--- src/rtl/mux8_1_rr_collector.sv ---
// ----------------------------------------------------------------------------
// mux8_1_rr_collector
//
// Gathers words from eight independent producer lanes into a single output
// register using round-robin arbitration. Each cycle in which the output
// register can load, one requesting lane is granted. Its word is registered
// and presented downstream together with its 3-bit lane index. The index can
// drive a downstream 1:8 demux select directly.
//
// Ports:
//   clk          rising-edge clock
//   rst_n        asynchronous active-low reset
//   in_data_i    8*DW packed lane data, lane i at [i*DW +: DW]
//   in_valid_i   per-lane word-available flags
//   in_ready_o   one-hot (or zero) grant; lane i's word is accepted this cycle
//   out_data_o   registered data of the held word
//   out_sel_o    lane index of the held word
//   out_valid_o  output register holds a word
//   out_ready_i  consumer accepts the held word this cycle
// ----------------------------------------------------------------------------
module mux8_1_rr_collector #(
    parameter int unsigned DW = 8
) (
    input  logic            clk,
    input  logic            rst_n,
    input  logic [8*DW-1:0] in_data_i,
    input  logic [7:0]      in_valid_i,
    output logic [7:0]      in_ready_o,
    output logic [DW-1:0]   out_data_o,
    output logic [2:0]      out_sel_o,
    output logic            out_valid_o,
    input  logic            out_ready_i
);

    typedef enum logic {
        StEmpty,
        StFull
    } state_e;

    state_e          state_q, state_d;
    logic [2:0]      ptr_q;
    logic [DW-1:0]   out_data_q;
    logic [2:0]      out_sel_q;

    logic [DW-1:0]   lane_data [8];
    logic            load;
    logic            found;
    logic [2:0]      grant;
    logic [2:0]      cand;
    logic            accept;

    for (genvar i = 0; i < 8; i++) begin : g_lane
        assign lane_data[i] = in_data_i[i*DW +: DW];
    end

    // A full register drained this cycle can reload, giving one word per cycle.
    assign load = (state_q == StEmpty) || out_ready_i;

    // Priority search starting just after the last granted lane, wrapping 7->0.
    always_comb begin
        found = 1'b0;
        grant = 3'd0;
        cand  = 3'd0;
        for (int unsigned k = 0; k < 8; k++) begin
            cand = ptr_q + 3'(k) + 3'd1;
            if (!found && in_valid_i[cand]) begin
                found = 1'b1;
                grant = cand;
            end
        end
    end

    assign accept = load && found;

    always_comb begin
        in_ready_o = 8'd0;
        if (accept) begin
            in_ready_o[grant] = 1'b1;
        end
    end

    always_comb begin
        state_d = state_q;
        if (accept) begin
            state_d = StFull;
        end else if (state_q == StFull && out_ready_i) begin
            state_d = StEmpty;
        end
    end

    // Data, index and pointer only move on an accepted word; stalls and idle
    // cycles leave them untouched.
    always_ff @(posedge clk or negedge rst_n) begin
        if (!rst_n) begin
            state_q    <= StEmpty;
            ptr_q      <= 3'd7;
            out_data_q <= '0;
            out_sel_q  <= 3'd0;
        end else begin
            state_q <= state_d;
            if (accept) begin
                out_data_q <= lane_data[grant];
                out_sel_q  <= grant;
                ptr_q      <= grant;
            end
        end
    end

    assign out_valid_o = (state_q == StFull);
    assign out_data_o  = out_data_q;
    assign out_sel_o   = out_sel_q;

endmodule

--- config.mk ---
export PLATFORM = asap7
export DESIGN_NAME = mux8_1_rr_collector
export DESIGN_NICKNAME = d
export VERILOG_FILES = /design/src/rtl/mux8_1_rr_collector.sv
export SDC_FILE = /design/constraint.sdc
export NUM_CORES = 1
export LEC_CHECK = 0
export BUFFER_PORTS_ARGS = -buffer_cell BUFx3_ASAP7_75t_R
export CAP_MARGIN = 20
export CORE_ASPECT_RATIO = 0.75
export CORE_MARGIN = 3
export CORE_UTILIZATION = 31
export CORNER = BC
export DETAILED_ROUTE_END_ITERATION = 6
export MAX_ROUTING_LAYER = M5
export PLACE_DENSITY = 0.56
export SLEW_MARGIN = 20
export SYNTH_ARGS = -nofsm -noshare
export SYNTH_HDL_FRONTEND = slang
export SYNTH_SLANG_ARGS = --single-unit
export TNS_END_PERCENT = 100
--- constraint.sdc ---
# times in ps, capacitances in fF
create_clock -name clk -period 385 [get_ports clk]
set_input_delay 0 -clock clk [delete_from_list [all_inputs] [get_ports clk]]
set_output_delay 0 -clock clk [all_outputs]
set_load 0.5 [all_outputs]
Word level (Yosys, flattened, before mapping)

Index checks and enable logic that the tools add are counted.

Reduce and logical (&&, ||, !) cells: 19
Bitwise logic cells: 2
Mux-type cells: 40
Magnitude comparators: 11
Add/sub/neg operators: 14

Operators with widths:

| kind                                                                                 | count |
|---|---|
| 3-bit by 4-bit < comparator with 1-bit output (second input constant)                | 9 |
| 3-bit by 1-bit adder with 3-bit output (second input constant)                       | 8 |
| 1-bit binary-select mux with 3-bit select                                            | 8 |
| 8-bit binary-select mux with 3-bit select                                            | 1 |
| 3-bit two-way mux                                                                    | 8 |
| 8-bit two-way mux                                                                    | 3 |
| 1-bit two-way mux                                                                    | 19 |
| 3-bit adder (second input constant)                                                  | 4 |
| 1-bit logical AND                                                                    | 10 |
| 1-bit logical NOT                                                                    | 7 |
| 3-bit by 2-bit adder with 3-bit output (second input constant)                       | 2 |
| 4-bit greater-or-equal comparator (second input constant)                            | 1 |
| 3-bit NOT with 4-bit output                                                          | 1 |
| 1-bit demux with 3-bit select                                                        | 1 |
| 3-bit by 1-bit greater-or-equal comparator with 1-bit output (second input constant) | 1 |
| 2-bit nonzero test                                                                   | 1 |
| 1-bit logical OR                                                                     | 1 |
| 1-bit NOT                                                                            | 1 |

Flip-flop bits (word level): 15
Input port bits: 75
Logic and storage cells: 90

Longest topological paths before layout

Gate-level depths: netlist of run 1.

Word-level depth: 30
Gate-level depth with buffers: 12
Gate-level depth less buffers: 9

Worst setup path after synthesis of run 1

Ideal clock, no wire load.

Path type: register to register
From: reg ptr_q[0]
To: reg out_data_q[1], in the netlist out_data_o[1]
Path slack: 71.7 ps
Cell stages (with the launch flop): 13
Buffers on the path: 3
Clock period less this slack: 313.3 ps
Setup time: 14.8 ps
Data arrival time: 298.6 ps
Cells stage by stage: DFFASRHQNx1 > BUFx6f > NAND2x1 > XNOR2x2 > OR3x1 > AND4x2 > BUFx6f > AO32x1 > OR5x1 > BUFx6f > NOR3x2 > AO22x1 > OA31x2

Cells in the longest elaborated chain, start to end: 29
Elaborated cells between the ends (all ways): 65

Ends and longest elaborated chain:

| what                                                                                            | line | text |
|---|---|---|
| from (decl)                                                                                     | 41   | `logic [2:0] ptr_q;` |
| from (signal assigned)                                                                          | 104  | `ptr_q <= grant;` |
| parallel branches: the longest is 29 deep, another holds 3-bit by 1-bit adder with 3-bit output | --   |  |
| to (signal assigned)                                                                            | 102  | `out_data_q <= lane_data[grant];` |
| to (decl)                                                                                       | 42   | `logic [DW-1:0] out_data_q;` |

Parallel ways; which one is timed is not known. The select of a mux whose other input is x is not followed.
A chain may end at the register's enable or synchronous reset.

Worst setup path in the final report of run 1

From: reg ptr_q[1]
To: out in_ready_o[0]

Cells in the longest elaborated chain, start to end: 30
Elaborated cells between the ends (all ways): 67

Ends and longest elaborated chain:

| what                                                                                            | line | text |
|---|---|---|
| parallel branches: the longest is 29 deep, another holds 3-bit by 1-bit adder with 3-bit output | --   |  |
| 8-bit two-way mux *                                                                             | 77   | `if (accept) begin` |
| to (decl)                                                                                       | 28   | `output logic [7:0] in_ready_o,` |

Mark *: on every way between the ends. The select of a mux whose other input is x is not followed.

==> results.cfg, run 1 <==
[floorplan]
die_area_um2 = 331.7
core_um2 = 143.5
pin_count = 95
die_x_um = 20.05
start_util = 0.3201
rows = 38
die_h_um = 16.54

[clock_tree]
clk_pin_slew_worst_paths_ps = 14
ctsHtreeMaxLevel = 1
clk_latency_ps = 38
cts-root-buf = BUFx4
cts.sinks = 15
clk_path_buf_depth = 2
cts_buffers = 3
cts_tree = done

[yosys]
ys.flop_type = DFFASRHQNx1
synthTopCellsByArea = DFFASRHQNx1 12%, AO221x1 10%, AO32x1 9.4%
yosysMostFrequentCell = AND2x2
synth-compound-area-share = 0.4448
yosysTopAreaCell = DFFASRHQNx1
synth-seq-cells = 15
async_flop_share = 1.000
synth_common_cells = 48 x AND2x2, 37 x AND3x1, 37 x AO32x1, 33 x AO221x1, 24 x BUFx2
syn_avg_cell_area_um2 = 0.1196
synth_xor_area_frac = 0.02444
ys.warnings.count = 1
synth.distinct_cells = 41
syn-cell-area_um2 = 45.93
synth_seq_area_share = 0.1238
synth_comb_area_leader = compound AO/OA/AOI/OAI gates
yosysTopAreaCellShare = 0.1238
synth_fa_ha_area_frac = 0
synth_cells = 384
synthSimpleGateAreaFrac = 0.3146

[timing]
hold_viol = 0
period_share = 0.9666
tightest_slew_ps = 155.0
setup_tns_ps = 0
clock_skew_ps = 1.703
max_slew_margin = 0.5155
fin_crit_ps = 372.1
setup_viol = 0
drv_slew = 0
max_freq_ghz = 2.687
rsz0062_at_grt = false

[route]
wl_per_cell_um = 2.905
drt_first_pass_iters = 4
dr.max_layer_used = M5
drtIter0Drc = 200
wl_um = 1618
viasPerCell = 8.458
route.m3.wl_um = 636
wl_m2_um = 657
wl_m4_um = 226
post-route-drc-count = 0
vias = 4711
postRouteAntennaNets = 0

[critical_path]
crit_required_ps = 385
cp_data_arrival_time_ps = 372
path_max_fanout = 34
path_class = reg2out
end_kind = output port
start_kind = register

[placement]
numPortBuffers = 94
dp_hpwl_um = 1290
globalplace.congestion = 0.6729

[final_layout]
seq_area_um2 = 5.686
nNetsFinal = 557
syn_to_final_growth_pct = 22.25
fin_util = 0.3913
drive_gt1_frac = 0.4615
fillers = 711
multi_input_area_um2 = 36.01
antenna_cells = 0

[worst_hold_path]
holdCritPathClass = in2async

[outcome]
outcome = finished clean

[job]
cap_violations = 0

[global_route]
overflow = 0
grt_pass1_vias = 3933
grt_first_pass_wirelength_um = 2351
grt_max_degree = 35
track_usage = 0.07072
==> cell families (layout without fill, tap and decap cells) <==
family,count (synthesis),count (layout)
AOI/OAI and AO/OA,152,152
and+or+nand+nor,149,149
buffers and inverters,60,143
DFF,15,15
xor gates and xnor gates,7,7
other,1,15
==> layout by cell type, fill, tap and decap left out, drive strengths merged, types with 3 or more instances in the layout <==
cell and instances:
OR5 3, AOI21 6, AND3 37, AND2 48
OA31 8, INV 23, OR3 13, AO21 6
AOI211 7, BUF 120, OR2 3, AO32 37
DFFASRHQN 15, AND4 6, TIEHI 15, XNOR2 5
OA21 9, OR4 3, AO221 33, AO22 16
NAND2 21, NOR3 11, AOI22 5, OA211 15
OAI21 4
==> metal layers <==
metal / up-vias / global-route usage
M1: 1713 / -
M2: 2472 / 0.1387
M3: 447 / 0.08871
M4: 79 / 0.02133
M5: 0 / 0.01773
M6: 0 / -
M7: - / -
==> metrics by stage <==
step | setup slack [ps] | hold WS, ps | cell area (um^2) | instances
6_report | 12.85 | 0.6452 | 56.15 | 557
3_5_place_dp | 19.57 | 3.997 | 55.20 | 546
3_3_place_gp | 28.14 | 3.978 | 55.20 | 546
4_1_cts | 6.071 | 0.9702 | 55.96 | 555
2_1_floorplan | 71.69 | -25.79 | 46.54 | 398
5_1_grt | 1.329 | 1.668 | 56.15 | 557
==> registers in the layout, summed over array words and instances (netlist names) <==
signal / flops
out_valid_o: 1
ptr_q: 3
out_sel_o: 3
out_data_o: 8
==> area by class of cell <==
cell class                      count  share of cell area
Timing Repair Buffer              116              0.1805
Multi-Input combinational cell    308              0.6414
Tie cell                           15             0.01169
Clock buffer                        4            0.006751
Tap cell                           76             0.03947
Inverter                           23             0.01896
Sequential cell                    15              0.1013
==> what timing repair did <==
item,in CTS,in global routing
setup buffers,0,2
hold buffers,5,0
endpoints found under the setup margin,4,8
hold endpoints to repair,16,0
gates resized for setup,1,1
==> worst max-delay path: stages, from the launching register on <==
cell and delay, ps:
DFFASRHQNx1 43, BUFx6f 23, OR2x2 26, XNOR2x2 30, OA211x2 30, OR4x1 28
OR5x1 31, BUFx3 29, AND3x1 34, AND2x2 23, BUFx3 13
==> worst paths after layout <==
check,slack [ps],cells after the start,to,startpoint
worst max-delay path,13,10,in_ready_o[0],ptr_q[1]
worst min-delay path,0.6,4,out_sel_o[2],rst_n
worst max register to register,20,12,out_data_o[5],ptr_q[1]
worst min register to register,40,1,out_sel_o[0],out_sel_o[0]
max in group asynchronous,356,4,ptr_q[0],rst_n
min in group clk,3,5,out_valid_o,out_ready_i
Power of run 1 is not shown: default switching activity piles up to over one toggle a cycle in this logic, so the estimate is an artifact.
==> run 2, diff against run 1 <==
Settings changed: PLACE_DENSITY 0.56 to 0.58.
Clock period 385 ps to 330 ps, I/O delays scaled along.
==> run 2 against run 1 <==
  * The run now ends with negative hold slack, negative setup slack unresolved
  * Worst setup slack lost 29 ps
  * Via count grew 5.2%
  * Utilization up 5.2 points
  * Cell area increased by 13%
  * Wire length is 8.0% higher
  * Critical path type unchanged
  * Highest routed layer unchanged
==> results.cfg, run 2 (synthesis gave the netlist of run 1 again) <==
[outcome]
outcome = finished with violations
violations = negative hold slack, negative setup slack

[route]
post-route-drc-count = 0
wl_per_cell_um = 2.852
drtIter0Drc = 131
vias = 4955
postRouteAntennaNets = 0
drt_first_pass_iters = 4
viasPerCell = 8.083
wl_um = 1748

[critical_path]
crit_required_ps = 330
end_kind = output port
start_kind = register
rrSetupSlack_ps = -7
path_class = reg2out
cp_data_arrival_time_ps = 346
path_max_fanout = 7

[global_route]
track_usage = 0.07669
grt_first_pass_wirelength_um = 2532
overflow = 0
grt_max_degree = 33
grt_pass1_vias = 4197

[timing]
setup_tns_ps = -157.2
fin_crit_ps = 346.5
setup_viol = 16
max_slew_margin = 0.8151
whs_ps = -0.9177
max_freq_ghz = 2.886
hold_viol = 2
drv_slew = 0
rsz0062_at_grt = true
period_share = 1.050
tightest_slew_ps = 59.15
clock_skew_ps = 2.298
fin_ws_ps = -16.49

[clock_tree]
clk_path_buf_depth = 2
cts_tree = done
cts-root-buf = BUFx4
ctsHtreeMaxLevel = 1
cts.sinks = 15
clk_latency_ps = 39
cts_buffers = 3
clk_pin_slew_worst_paths_ps = 16

[floorplan]
rows = 38
start_util = 0.3201
pin_count = 95
die_x_um = 20.05
die_h_um = 16.54
core_um2 = 143.5
die_area_um2 = 331.7

[placement]
place_ws_ps = -1.241
numPortBuffers = 94
dp_hpwl_um = 1344
globalplace.congestion = 0.6428

[final_layout]
final_common_cell = BUFx3
syn_to_final_growth_pct = 38.38
largest_reg_flops = 8
drive_gt1_frac = 0.5493
antenna_cells = 0
nNetsFinal = 613
layout_common_cells = 140 x BUFx3, 47 x AND2x2, 37 x AO32x1

[worst_hold_path]
holdCritPathClass = in2async

[job]
cap_violations = 0
==> run 2: layout make-up <==
type	count	area, um^2
Timing Repair Buffer	172	16.42
Tap cell	76	2.216
Inverter	23	1.064
Multi-Input combinational cell	308	36.97
Tie cell	15	0.6561
Fill cell	759	79.94
Clock buffer	4	0.5395
Sequential cell	15	5.686
==> run 2: per-stage QoR <==
stage	std cells	util	hold slack (ps)	instance area, um^2
4_1_cts	607	0.4355	0.09513	62.49
2_1_floorplan	398	-	-25.79	46.54
3_5_place_dp	581	0.4101	3.967	58.84
3_3_place_gp	581	0.4101	3.683	58.84
6_report	613	0.4429	-0.9177	63.55
5_1_grt	613	0.4429	0.1225	63.55
==> run 2: layer usage <==
layer | vias to the layer above | wire [um] | part of all wire | track usage
M4 | 67 | 226 | 0.13 | 0.02340
M6 | 0 | 0 | 0 | -
M7 | - | 0 | 0 | -
M1 | 1823 | - | - | -
M5 | 0 | 95 | 0.054 | 0.01844
M3 | 421 | 688 | 0.39 | 0.09321
M2 | 2644 | 738 | 0.42 | 0.1543
==> run 2: worst paths after layout <==
check | start | end | depth (start not counted)
max | ptr_q[1] | in_ready_o[6] | 13
min | rst_n | out_sel_o[0] | 4
max reg2reg | ptr_q[1] | out_data_o[6] | 14
min reg2reg | out_sel_o[0] | out_sel_o[0] | 1
max in group asynchronous | rst_n | ptr_q[2] | 4
min in group clk | out_ready_i | out_valid_o | 5
==> run 2: critical path, cell delays in order, from the launching register on <==
cell	delay, ps
DFFASRHQNx1	47
BUFx3	19
BUFx6f	16
NAND2x2	6
OA211x2	30
OR3x1	27
OA211x2	28
AO32x1	21
OR5x1	33
BUFx6f	17
OA21x2	19
BUFx3	14
AND2x4	14
BUFx6f	11
==> run 2: what timing repair did <==
action,in CTS,in global routing
hold endpoints to repair,18,0
pin swaps,18,9
resized for setup,28,15
endpoints found under the setup margin,16,16
hold buffers,5,0
cloned,3,1
setup buffers,14,5
Power of run 2 is left out for the same reason.
==> run 3, diff against run 2 <==
Settings changed: CORE_UTILIZATION 31 to 35, PLACE_DENSITY 0.58 to 0.63.
==> run 3 against run 2 <==
  * Die area down 7.7%
  * Hold slack better by 0.40 ps
  * Global-route usage about the same
  * Register-to-register slack worse by 7 ps
  * Critical path depth shrank 1
  * Cell count fell by 0.98%
  * Wire length is 7.6% lower
  * Maximum frequency is 0.97% lower
  * The flow still finishes with violations (negative hold slack, negative setup slack)
==> results.cfg, run 3 (synthesis gave the netlist of run 1 again) <==
[outcome]
violations = negative hold slack, negative setup slack
outcome = finished with violations

[placement]
globalplace.congestion = 0.6595
place_ws_ps = 0.8366
numPortBuffers = 94
dp_hpwl_um = 1262

[global_route]
grt_pass1_vias = 4205
overflow = 0
grt.busiest_layer = M2
track_usage = 0.07701
m4_usage = 0.02626
grt_max_degree = 32
use_m2 = 0.1524
grt_use_m3 = 0.09614
grt_first_pass_wirelength_um = 2341

[final_layout]
nNetsFinal = 613
antenna_cells = 0
drive_gt1_frac = 0.5363
layout_common_cells = 142 x BUFx3, 44 x AND2x2, 37 x AO32x1
syn_to_final_growth_pct = 37.14
largest_reg_flops = 8
final_common_cell = BUFx3

[critical_path]
end_kind = output port
path_class = reg2out
start_kind = register
crit_required_ps = 330
path_max_fanout = 7
cp_data_arrival_time_ps = 350

[worst_hold_path]
holdCritPathClass = in2async

[timing]
setup_viol = 16
setup_tns_ps = -226.5
whs_ps = -0.5206
fin_crit_ps = 349.9
rsz0062_at_grt = true
hold_viol = 1
max_freq_ghz = 2.858
fin_ws_ps = -19.89
tightest_slew_ps = 63.60
max_slew_margin = 0.8013
drv_slew = 0
period_share = 1.060
clock_skew_ps = 1.904

[route]
vias = 4935
post-route-drc-count = 0
wl_um = 1616
postRouteAntennaNets = 0
drt_first_pass_iters = 4
viasPerCell = 8.130
wl_per_cell_um = 2.662
drtIter0Drc = 212

[clock_tree]
ctsHtreeMaxLevel = 1
cts.sinks = 15
clk_latency_ps = 37
clk_path_buf_depth = 2
cts_buffers = 3
clk_pin_slew_worst_paths_ps = 14
cts_tree = done
cts-root-buf = BUFx4

[floorplan]
core_um2 = 124.5
start_util = 0.3689
die_h_um = 15.92
die_x_um = 19.23
rows = 35
pin_count = 95
die_area_um2 = 306.1

[job]
cap_violations = 0
run 3: cell count changes in the layout (fill, tap and decap cells not counted), moves of 2 or more:
cell    delta
BUFx3      +2
AO22x2     -5
AO22x1     +5
AND2x4     +3
BUFx6f     -2
AND2x2     -3
run 3: final timing paths:
path / start / slack, ps / cells after the start / endpoint
setup / recovery: ptr_q[1] / -20 / 12 / in_ready_o[6]
hold / removal: rst_n / -0.5 / 4 / out_sel_o[0]
setup reg to reg: ptr_q[1] / -14 / 14 / out_data_o[5]
hold reg to reg: out_sel_o[0] / 40 / 1 / out_sel_o[0]
max in group asynchronous: rst_n / 301 / 4 / ptr_q[0]
min in group clk: out_ready_i / 4 / 5 / out_valid_o
run 3: critical path, stage by stage (launching register included):
cell and delay, ps:
DFFASRHQNx1 52, BUFx10 25, OR2x6 18, XNOR2x2 29
OA211x2 30, OA211x2 23, AO32x1 21, OR5x1 33
BUFx6f 17, OA21x2 19, BUFx3 14, AND2x2 14
BUFx3 12
run 3: metrics by stage:
step | util | hold slack, ps | area (um^2) | std cells
floorplan | - | -25.79 | 46.54 | 398
global placement | 0.4707 | 3.780 | 58.61 | 573
detailed placement | 0.4707 | 4.001 | 58.61 | 573
CTS | 0.5004 | 0.7218 | 62.30 | 602
global route | 0.5059 | 2.222 | 62.99 | 607
finish | 0.5059 | -0.5206 | 62.99 | 607
run 3: repair_timing:
action                                  CTS  global route
setup buffers                            17             5
gates cloned                              3             1
endpoints found under the setup margin   10            18
hold endpoints to repair                 19             0
pin swaps                                12             3
hold buffers                              5             0
resized for setup                        24             6
run 3: cell type report:
cell class	count	area, um^2
Sequential cell	15	5.686
Timing Repair Buffer	172	16.29
Multi-Input combinational cell	308	36.87
Clock buffer	4	0.3791
Tie cell	15	0.6561
Tap cell	70	2.041
Fill cell	642	61.53
Inverter	23	1.064
run 3: routing by layer:
layer	routed length, um	vias to the layer above
M4	276	61
M6	0	0
M5	87	0
M3	620	532
M1	-	1824
M2	631	2518
M7	0	-
Power of run 3 is left out for the same reason.
